$ cat src/rtl/stop_watch_pkg.sv
// Shared constants for the stopwatch: digit limits, widths and the
// active-low gfedcba seven-segment codes.
package stop_watch_pkg;

  localparam int unsigned DIGIT_W  = 4;
  localparam int unsigned SEG_W    = 7;
  localparam int unsigned TENTHS_W = 10;

  localparam logic [DIGIT_W-1:0] TENS_MAX  = 4'd5;
  localparam logic [DIGIT_W-1:0] DIGIT_MAX = 4'd9;

  localparam logic [SEG_W-1:0] SEG_0     = 7'b1000000;
  localparam logic [SEG_W-1:0] SEG_1     = 7'b1111001;
  localparam logic [SEG_W-1:0] SEG_2     = 7'b0100100;
  localparam logic [SEG_W-1:0] SEG_3     = 7'b0110000;
  localparam logic [SEG_W-1:0] SEG_4     = 7'b0011001;
  localparam logic [SEG_W-1:0] SEG_5     = 7'b0010010;
  localparam logic [SEG_W-1:0] SEG_6     = 7'b0000010;
  localparam logic [SEG_W-1:0] SEG_7     = 7'b1111000;
  localparam logic [SEG_W-1:0] SEG_8     = 7'b0000000;
  localparam logic [SEG_W-1:0] SEG_9     = 7'b0010000;
  localparam logic [SEG_W-1:0] SEG_BLANK = 7'b1111111;

endpackage

$ cat src/rtl/seg7_decoder.sv
// BCD digit to active-low seven-segment code; non-decimal values blank the digit.
module seg7_decoder
  import stop_watch_pkg::*;
(
  input  logic [3:0] bcd_i,
  output logic [6:0] seg_o
);

  always_comb begin
    seg_o = SEG_BLANK;
    case (bcd_i)
      4'd0:    seg_o = SEG_0;
      4'd1:    seg_o = SEG_1;
      4'd2:    seg_o = SEG_2;
      4'd3:    seg_o = SEG_3;
      4'd4:    seg_o = SEG_4;
      4'd5:    seg_o = SEG_5;
      4'd6:    seg_o = SEG_6;
      4'd7:    seg_o = SEG_7;
      4'd8:    seg_o = SEG_8;
      4'd9:    seg_o = SEG_9;
      default: seg_o = SEG_BLANK;
    endcase
  end

endmodule

$ cat src/rtl/stop_watch.sv
// Start/stop stopwatch counting 00.0 to 59.9 s in tenths, driven by one
// debounced-by-synchronizer pushbutton; display decode is combinational.
module stop_watch
  import stop_watch_pkg::*;
#(
  parameter int unsigned TICKS_PER_TENTH = 5000000
) (
  input  logic        CLK,
  input  logic        RESET,
  input  logic        STRTSTOP,
  output logic [6:0]  ONESOUT,
  output logic [6:0]  TENSOUT,
  output logic [9:0]  TENTHSOUT
);

  localparam int unsigned PRESC_W = (TICKS_PER_TENTH > 2) ? $clog2(TICKS_PER_TENTH) : 1;
  localparam logic [PRESC_W-1:0] PRESC_LAST = PRESC_W'(TICKS_PER_TENTH - 1);

  logic               sync1_q, sync2_q, sync3_q;
  logic               run_q, run_d;
  logic [PRESC_W-1:0] presc_q, presc_d;
  logic [DIGIT_W-1:0] tenths_q, tenths_d;
  logic [DIGIT_W-1:0] ones_q, ones_d;
  logic [DIGIT_W-1:0] tens_q, tens_d;
  logic               press;
  logic               tick;

  // sync3_q holds the previous synchronized level for falling-edge detection
  always_ff @(posedge CLK or negedge RESET) begin
    if (!RESET) begin
      sync1_q  <= 1'b1;
      sync2_q  <= 1'b1;
      sync3_q  <= 1'b1;
      run_q    <= 1'b0;
      presc_q  <= '0;
      tenths_q <= '0;
      ones_q   <= '0;
      tens_q   <= '0;
    end else begin
      sync1_q  <= STRTSTOP;
      sync2_q  <= sync1_q;
      sync3_q  <= sync2_q;
      run_q    <= run_d;
      presc_q  <= presc_d;
      tenths_q <= tenths_d;
      ones_q   <= ones_d;
      tens_q   <= tens_d;
    end
  end

  // A tick coinciding with a stopping press still lands before run drops.
  always_comb begin
    press    = sync3_q & ~sync2_q;
    tick     = run_q && (presc_q == PRESC_LAST);
    run_d    = run_q;
    presc_d  = presc_q;
    tenths_d = tenths_q;
    ones_d   = ones_q;
    tens_d   = tens_q;

    if (run_q) begin
      presc_d = tick ? '0 : presc_q + PRESC_W'(1);
    end

    if (tick) begin
      if (tenths_q == DIGIT_MAX) begin
        tenths_d = '0;
        if (ones_q == DIGIT_MAX) begin
          ones_d = '0;
          tens_d = (tens_q == TENS_MAX) ? '0 : tens_q + DIGIT_W'(1);
        end else begin
          ones_d = ones_q + DIGIT_W'(1);
        end
      end else begin
        tenths_d = tenths_q + DIGIT_W'(1);
      end
    end

    if (press) begin
      run_d = ~run_q;
    end
  end

  seg7_decoder u_ones_dec (
    .bcd_i (ones_q),
    .seg_o (ONESOUT)
  );

  seg7_decoder u_tens_dec (
    .bcd_i (tens_q),
    .seg_o (TENSOUT)
  );

  // Out-of-range tenths shift past bit 9 and leave the indicator dark
  assign TENTHSOUT = TENTHS_W'(1) << tenths_q;

endmodule

$ cat config.mk
export PLATFORM = ihp-sg13g2
export DESIGN_NAME = stop_watch
export DESIGN_NICKNAME = d
export VERILOG_FILES = /design/src/rtl/stop_watch_pkg.sv /design/src/rtl/seg7_decoder.sv /design/src/rtl/stop_watch.sv
export SDC_FILE = /design/constraint.sdc
export NUM_CORES = 1
export LEC_CHECK = 0
export BUFFER_PORTS_ARGS = -buffer_cell sg13g2_buf_2
export CAP_MARGIN = 0
export CORE_ASPECT_RATIO = 1.75
export CORE_UTILIZATION = 25
export DETAILED_ROUTE_END_ITERATION = 7
export SYNTH_ARGS = -nofsm -noshare
export SYNTH_HDL_FRONTEND = slang
export SYNTH_SLANG_ARGS = --single-unit
$ cat constraint.sdc
create_clock -name CLK -period 1.34 [get_ports CLK]
set_input_delay 0.134 -clock CLK [delete_from_list [all_inputs] [get_ports CLK]]
set_output_delay 0.134 -clock CLK [all_outputs]
set_load 0.01 [all_outputs]
# Word level (Yosys, flattened, before mapping)
# Memories as Yosys holds them, arrays and structs flattened.
# Cells that the tools add are included.
# totals
mem_count,2
word_cells,29
romBits,224
regBits,39
in_bits,3
# memory_table
memory,words,word_bits,read_ports,rd_clocked_by_memory_dff,wr,line_no,rtl
(no name shown),16,7,1,0,0,seg7_decoder.sv:11,case (bcd_i)
(no name shown),16,7,1,0,0,seg7_decoder.sv:11,
# op_classes
eq_ne,4
addsub,4
reduce_logical,3
n_bitwise,3
shift,1
muxes,4
# ops
operator,n
adder 23 x 1 -> 23 bit (second input constant),1
== test 23 bit (second input constant),1
2-to-1 mux 23 bit,1
adder 4 x 1 -> 4 bit (second input constant),3
2-to-1 mux 4 bit,3
<< shifter 1 x 4 -> 10 bit (first input constant),1
== test 4 bit (second input constant),2
== test 4 x 3 -> 1 bit (second input constant),1
AND reduction 3 bit,1
inverter 1 bit,2
AND reduction 2 bit,1
AND 1 bit,1
logical AND 1 bit,1

# Depth between registers and ports, before layout
# Gate-level depths: netlist of the first run.
# logic_depth
word_depth,3
depth_mapped,6
depth_no_buf,5

# Modules after synthesis
# A second synthesis of the first run with hierarchy kept.
# hier_totals
cells_unflattened,238
hier_area_um2,3855.4
# by_module_without_submodules
mod,area_each_um2,instances,seq_area_each_um2,cells_per_inst
stop_watch,3402.0,1,1910.6,187
seg7_decoder (u_tens_dec),237.6,1,0.0,26
seg7_decoder (u_ones_dec),215.9,1,0.0,25

# Worst setup path after synthesis of the first run
# Ideal clock, no wire load.
# synth_path
kind,register -> register
start,register run_q
end,register tens_q[2]
required_time_ns,1.222
n_path_buf,0
arrival_ns,1.279
setup_ns,0.118
path_stages_with_launch,6
slack_ns,-0.057
path_cell_list,dfrbpq_1 and4_2 nand4_1 nor4_2 and4_1 mux2_1
# synth_via
elab_chain_len,2
# synth_lines
item,line_no,rtl
"start, declared",stop_watch.sv:20,"logic run_q, run_d;"
"start signal, assigned",stop_watch.sv:43,run_q <= run_d;
logical AND 1 bit,stop_watch.sv:54,tick = run_q && (presc_q == PRESC_LAST);
AND reduction 3 bit (no line),--,
"end signal, assigned",stop_watch.sv:47,tens_q <= tens_d;
"end, declared",stop_watch.sv:24,"logic [DIGIT_W-1:0] tens_q, tens_d;"
# No other way between the ends.
# A chain may end at the register's enable or synchronous reset.

# Final worst setup path of the first run
# layout_path
start,register presc_q[2]
end,register tens_q[3]
# layout_via
elab_chain_len,3
# layout_lines
item,line_no,rtl
"start, declared",stop_watch.sv:21,"logic [PRESC_W-1:0] presc_q, presc_d;"
"start signal, assigned",stop_watch.sv:44,presc_q <= presc_d;
== test 23 bit,stop_watch.sv:54,
logical AND 1 bit,stop_watch.sv:54,
AND reduction 3 bit (no line),--,
# No other way between the ends.

==> summary.md, run 1 <==
| Metric | Value |
|---|---|
| Reg-to-reg setup timing slack | `just over 50 ps` |
| Setup violations, final | `0` |
| Crit. End Element | `flop` |
| Clk buf depth | `2` |
| TritonCTS clock tree | `done` |
| Unrepaired setup endpoints after global routing | `yes` |
| IO buf count | `26` |
| Wire per inst | `roughly 23 um` |
| Register area share after synthesis | `between 40% and 50%` |
| Power per Cell Area | `611.4 nW/um^2` |
| Clk sink count | `39` |
| Initial antenna violation count | `0` |
| Synth Instances | `234` |
| Multi-input gate area | `1771 sq um` |
| CTS buffer count | `9` |
| Most frequent cells in the layout | `38 x buf_1, 37 x dfrbpq_1, 27 x buf_2` |
| Hold_buf cts | `0` |
| TritonRoute pass-1 iters | `4` |
| Peak VDD IR | `~3.4 mV` |
| Fin crit share | `96.14%` |
| Gr usage total | `between 3 and 4%` |
| Fmax | `approximately 0.78 GHz` |
| Synthesized Nets | `237` |
| Syn_area_per_cell | `roughly 16 sq um` |
| Data arrival, critical path | `roughly 1300 ps` |
| Final HPWL DP | `5.491 mm` |
| Area of the mapped netlist | `between 3000 and 4000 sq um` |
| Layout area overhead | `18.01%` |
| Unique masters post-synth | `24` |
| Buffer type at the clock tree root | `buf_8` |
| Die Wd | `around 130 um` |
| Min Hold Slack | `~70 ps` |
| Total gr overflow | `0` |
| Hold WC Path Type | `in -> reg` |
| Via density | `about 6.0` |
| Synthesized flop and latch total | `39` |
| GR Util Metal2 | `around an eighth` |
| Antenna viol nets, final | `0` |
| Metal3 usage in global routing | `around 4.7%` |
| Layout Skew | `approximately 2.8 ps` |
| Via count | `1802` |
| Synth warnings | `1` |
| Status | `completed` |
| P_leak | `roughly 660 nW` |
| Tap Cells | `0` |
| Worst-Margin Slew | `between 200 and 250 ps` |
| Register area | `1914 sq um` |
| # DRC | `0` |
| Commonest non-fill, non-tap cell in the layout | `buf_1` |
| Clock Pin Slew Worst Setup and Hold Paths | `around 30 ps` |
| CP required | `approximately 1400 ps` |
| Dpl cell area | `4277 sq um` |
| Metal4 Use GR | `0%` |
| Setup TNS | `0 ps` |
| Final hold vios | `0` |
| Fin nets | `between 300 and 400` |
| Layout cell share with drive strength beyond 1 | `around 14%` |
| Max cap viols | `0` |
| Die Ht | `just under 200 um` |
| Min Tclk post-route | `approximately 1300 ps` |
| Starting Density | `25.90%` |
| First-pass GRT wire length | `roughly 11 mm` |
| GRT Max-Usage Layer | `Metal2` |
| Diodes inserted | `0` |
| Crit Path Category | `reg -> reg` |
| Cell Count Post-Placement | `287` |
| Final instance area | `roughly 4500 sq um` |
| Final wirelength | `6.966 mm` |
| Number of global-route vias before repair | `about 1800` |
| First DRT Iteration DRCs | `between 100 and 150` |
| Startpoint types | `flop` |
| Finished Layout Cells | `around 300` |
| Clock latency on the worst-skew pair | `~170 ps` |
| Core Footprint | `14780 sq um` |
| Filler cells | `roughly 1000` |
| Row count | `42` |
| Largest net degree at the start of global routing | `9` |
| Synth Flop Type | `dfrbpq_1` |
| Full die area | `25540 sq um` |
| H-tree depth | `3` |
| Worst slew margin | `about 90%` |
| Total power | `between 0.002 and 0.003 W` |
| CP max FO | `8` |
| Max-fanout violation count | `0` |
| GPL Wtd Cong | `around 0.45` |
| Num ports | `27` |
| Max Transition Viols Final | `0` |
[registers in the layout (all words and copies together) (netlist names)]
register and cells:
presc_q 23, ones_q 4, tens_q 4, tenths_q 4, run_q 1, sync1_q 1, sync2_q 1, sync3_q 1
[power breakdown]
part           switching [W]  internal (W)
clock               0.000299      0.000494
combinational      0.0000780     0.0000822
sequential         0.0000619       0.00175
[routing by layer]
layer | vias up | wire length (um)
Metal1 | 960 | -
Metal2 | 798 | 4463
Metal3 | 44 | 2310
Metal4 | 0 | 193
Metal5 | - | 0
[synth_stat cells (all sizes together), types with 6 or more instances]
master	number	area share (%)
nor3	9	2.1
nand2b	10	2.4
buf	12	2.3
nand3	13	3.1
xnor2	15	5.7
nor2b	6	1.4
nand4	11	3.1
and4	6	2.3
nor4	6	2.0
xor2	14	5.3
inv	13	1.8
a21oi	11	2.6
o21ai	9	2.1
nand2	19	3.6
dfrbpq	39	50
nor2	24	4.5
[cell type report]
class / count / area share (%)
flip-flops and latches: 39 / 42.37
clock inverters: 1 / 0.1205
inverters: 13 / 1.566
repair buffers: 66 / 12.05
multi-input cells: 170 / 39.20
clock buffers: 9 / 4.699
[stage by stage]
step	worst slack (ps)	util [%]
global route	-22.27	30.56
global placement	54.19	28.93
CTS	17.46	30.40
floorplan	3.069	-
detailed placement	32.23	28.93
finish	51.74	30.56
[worst max-delay path, cell delays in order, from the launching register on]
cell and delay [ps]:
dfrbpq_2 190, and4_2 220, nand4_1 190, nor4_2 200, buf_8 130, nand4_1 130, xnor2_1 110
[repair_timing]
action	4_1_cts	5_1_grt
endpoints found under the setup margin	0	11
setup buffers	0	1
gates resized for setup	0	4
[kinds of logic after synthesis]
group,Yosys count,share of synthesized area [%]
XOR/XNOR,29,11.00
AND/OR/NAND/NOR,115,27.77
buffers and inverters,25,4.123
multiplexers,4,1.896
flip-flops,39,49.91
AO/OA/AOI/OAI,22,5.306
[path summary, 6_finish.rpt]
check                                 from         end  cells after the start
worst max-delay path            presc_q[2]   tens_q[3]                      6
worst min-delay path              STRTSTOP     sync1_q                      2
worst max register to register  presc_q[2]   tens_q[3]                      6
worst min register to register     sync1_q     sync2_q                      0
max in group asynchronous            RESET   tens_q[3]                      2
min in group asynchronous            RESET  presc_q[7]                      1
(Power assumes the default switching activity.)
==> inputs of run 2 (changes only) <==
--- a/config.mk
+++ b/config.mk
@@ -5,11 +5,11 @@
 export SDC_FILE = /design/constraint.sdc
 export NUM_CORES = 1
 export LEC_CHECK = 0
-export BUFFER_PORTS_ARGS = -buffer_cell sg13g2_buf_2
 export CAP_MARGIN = 0
 export CORE_ASPECT_RATIO = 1.75
 export CORE_UTILIZATION = 25
 export DETAILED_ROUTE_END_ITERATION = 7
+export DONT_BUFFER_PORTS = 1
 export SYNTH_ARGS = -nofsm -noshare
 export SYNTH_HDL_FRONTEND = slang
 export SYNTH_SLANG_ARGS = --single-unit
==> run 2 against run 1 <==
- clock-buffer cell count did not move
- non-clock buffer count fell by 35
- routed wire length fell by 7.0%
- combinational power fell by 17%
- worst hold slack got worse by 46 ps
- total power fell by 1.4%
- utilization fell by 2.0 points
- clock skew barely moved
- critical path depth rose by 1
- sequential share of layout area rose by 2.9 points
- maximum frequency rose by 1.8%
- final area fell by 6.5%
==> summary.md, run 2 (synthesized netlist as in run 1, its figures left out) <==
| Metric | Value |
|---|---|
| Max Transition Viols Final | `0` |
| Hold_buf cts | `0` |
| CP max FO | `5` |
| Unrepaired setup endpoints after global routing | `yes` |
| Layout Skew | `approximately 2.5 ps` |
| Hold WC Path Type | `in -> reg` |
| Final HPWL DP | `about 4.9 mm` |
| Total gr overflow | `0` |
| Largest net degree at the start of global routing | `40` |
| # DRC | `0` |
| Final hold vios | `0` |
| Worst-path cell chain | `and4_2 -> nand4_1 -> buf_2 -> buf_1 -> nor4_1 -> mux2_1 -> nand2b_1` |
| Setup violations, final | `0` |
| Finished Layout Cells | `about 260` |
| Power per Cell Area | `between 600 and 700 nW/um^2` |
| Max-fanout violation count | `0` |
| Row count | `42` |
| Final instance area | `around 4200 sq um` |
| Sequential share of power | `about two thirds` |
| CP max stage cell | `and4_2` |
| Status | `completed` |
| Clock Power Share | `around 29%` |
| Num ports | `27` |
| Fin crit share | `94.44%` |
| Number of global-route vias before repair | `1594` |
| Largest register FFs | `23` |
| Data arrival, critical path | `between 1000 and 1500 ps` |
| Cell Count Post-Placement | `around 250` |
| First DRT Iteration DRCs | `95` |
| Via count | `1674` |
| Peak VDD IR | `just under 7 mV` |
| Crit Path Category | `reg -> reg` |
| Commonest non-fill, non-tap cell in the layout | `dfrbpq_1` |
| Initial antenna violation count | `0` |
| Crit. End Element | `flop` |
| Worst-Margin Slew | `296.3 ps` |
| Layout cell share with drive strength beyond 1 | `7.605%` |
| Sw power | `roughly 0.00041 W` |
| Clk sink count | `39` |
| Antenna viol nets, final | `0` |
| Core Footprint | `between 10000 and 15000 sq um` |
| Layout area overhead | `10.38%` |
| Final WS setup | `74.45 ps` |
| Wire per inst | `about 25 um` |
| Filler cells | `around 1000` |
| Startpoint types | `flop` |
| Comb pwr share | `just under 5%` |
| Total power | `between 0.002 and 0.003 W` |
| Sw Share | `14.91%` |
| TritonRoute pass-1 iters | `4` |
| TritonCTS clock tree | `done` |
| Dpl cell area | `between 3000 and 4000 sq um` |
| Clk buf depth | `2` |
| CTS buffer count | `9` |
| Worst slew margin | `around nine tenths` |
| Full die area | `25540 sq um` |
| Starting Density | `between 20 and 30%` |
| Slowest Stage Delay on Critical Path | `220 ps` |
| Clock Pin Slew Worst Setup and Hold Paths | `roughly 30 ps` |
| Internal | `around 0.0023 W` |
| Die Ht | `between 150 and 200 um` |
| Most frequent cells in the layout | `37 x dfrbpq_1, 28 x buf_1, 24 x nor2_1` |
| Largest Register | `presc_q` |
| Diodes inserted | `0` |
| Buffer type at the clock tree root | `buf_8` |
| Fmax | `0.7902 GHz` |
| Post-Place Setup Slack | `-15.74 ps` |
| Clock latency on the worst-skew pair | `170 ps` |
| H-tree depth | `3` |
| Tap Cells | `0` |
| Min Tclk post-route | `roughly 1300 ps` |
| Gr usage total | `3.605%` |
| Via density | `around 6.4` |
| CP required | `approximately 1400 ps` |
| Final wirelength | `6.476 mm` |
| Max cap viols | `0` |
| GPL Wtd Cong | `between 0.4 and 0.5` |
| Die Wd | `~130 um` |
| Fin nets | `between 200 and 300` |
| IO buf count | `0` |
| P_leak | `roughly 670 nW` |
| First-pass GRT wire length | `just over 10 mm` |
[run 2: changes by cell type in the layout (fill, tap and decap cells not counted), sizes merged]
cell  delta
buf     -35
[run 2: final cells by class]
class	instances	area, sq um	area share [%]
sequential	39	1914	45.30
multi-input combinational	170	1782	42.16
timing repair buffer	31	241.3	5.711
clock buffer	9	212.3	5.024
inverter	13	70.76	1.675
clock inverter	1	5.443	0.1288
[run 2: power by group through the flow]
stage / Clock (W) / Combinational (W) / Sequential (W)
floorplan: 0 / 0.0000892 / 0.00181
global placement: 0 / 0.000127 / 0.00181
detailed placement: 0 / 0.000131 / 0.00181
CTS: 0.000806 / 0.000133 / 0.00180
global route: 0.000849 / 0.000151 / 0.00181
finish: 0.000788 / 0.000133 / 0.00180
[run 2: path summary, 6_finish.rpt]
check / startpoint / end / slack [ps] / cells past startpoint
setup / recovery: presc_q[2] / ones_q[3] / 70 / 7
hold / removal: STRTSTOP / sync1_q / 20 / 1
setup reg to reg: presc_q[2] / ones_q[3] / 70 / 7
hold reg to reg: sync1_q / sync2_q / 190 / 0
max in group asynchronous: RESET / presc_q[0] / 1250 / 0
min in group asynchronous: RESET / presc_q[11] / 60 / 0
[run 2: what timing repair did]
| action | in CTS | in global routing |
|---|---|---|
| pin swaps | 0 | 2 |
| hold endpoints to repair | 0 | 0 |
| setup endpoints to repair | 4 | 12 |
| setup buffers | 2 | 3 |
| resized for setup | 0 | 6 |
[run 2: per-stage QoR]
step,hold WS (ps),TNS [ps],utilization (%)
3_5_place_dp,184.2,-16.94,26.68
4_1_cts,18.37,0,28.26
2_1_floorplan,183.6,0,-
6_report,23.99,0,28.58
3_3_place_gp,184.1,0,26.68
5_1_grt,17.68,-7.965,28.58
[run 2: routing by layer]
metal   GRT usage (%)  routed length (um)  up-vias
Metal3          4.332                2254       30
Metal5              0                   0        -
Metal2          10.74                4115      753
Metal4              0                 107        0
Metal1              -                   -      891
[run 2: worst max-delay path, delay by kind of cell, from the launching register on]
kind          cells  cell delay, ps
flops             1             190
mux               1             210
buf+inv           2             200
simple gates      4             570
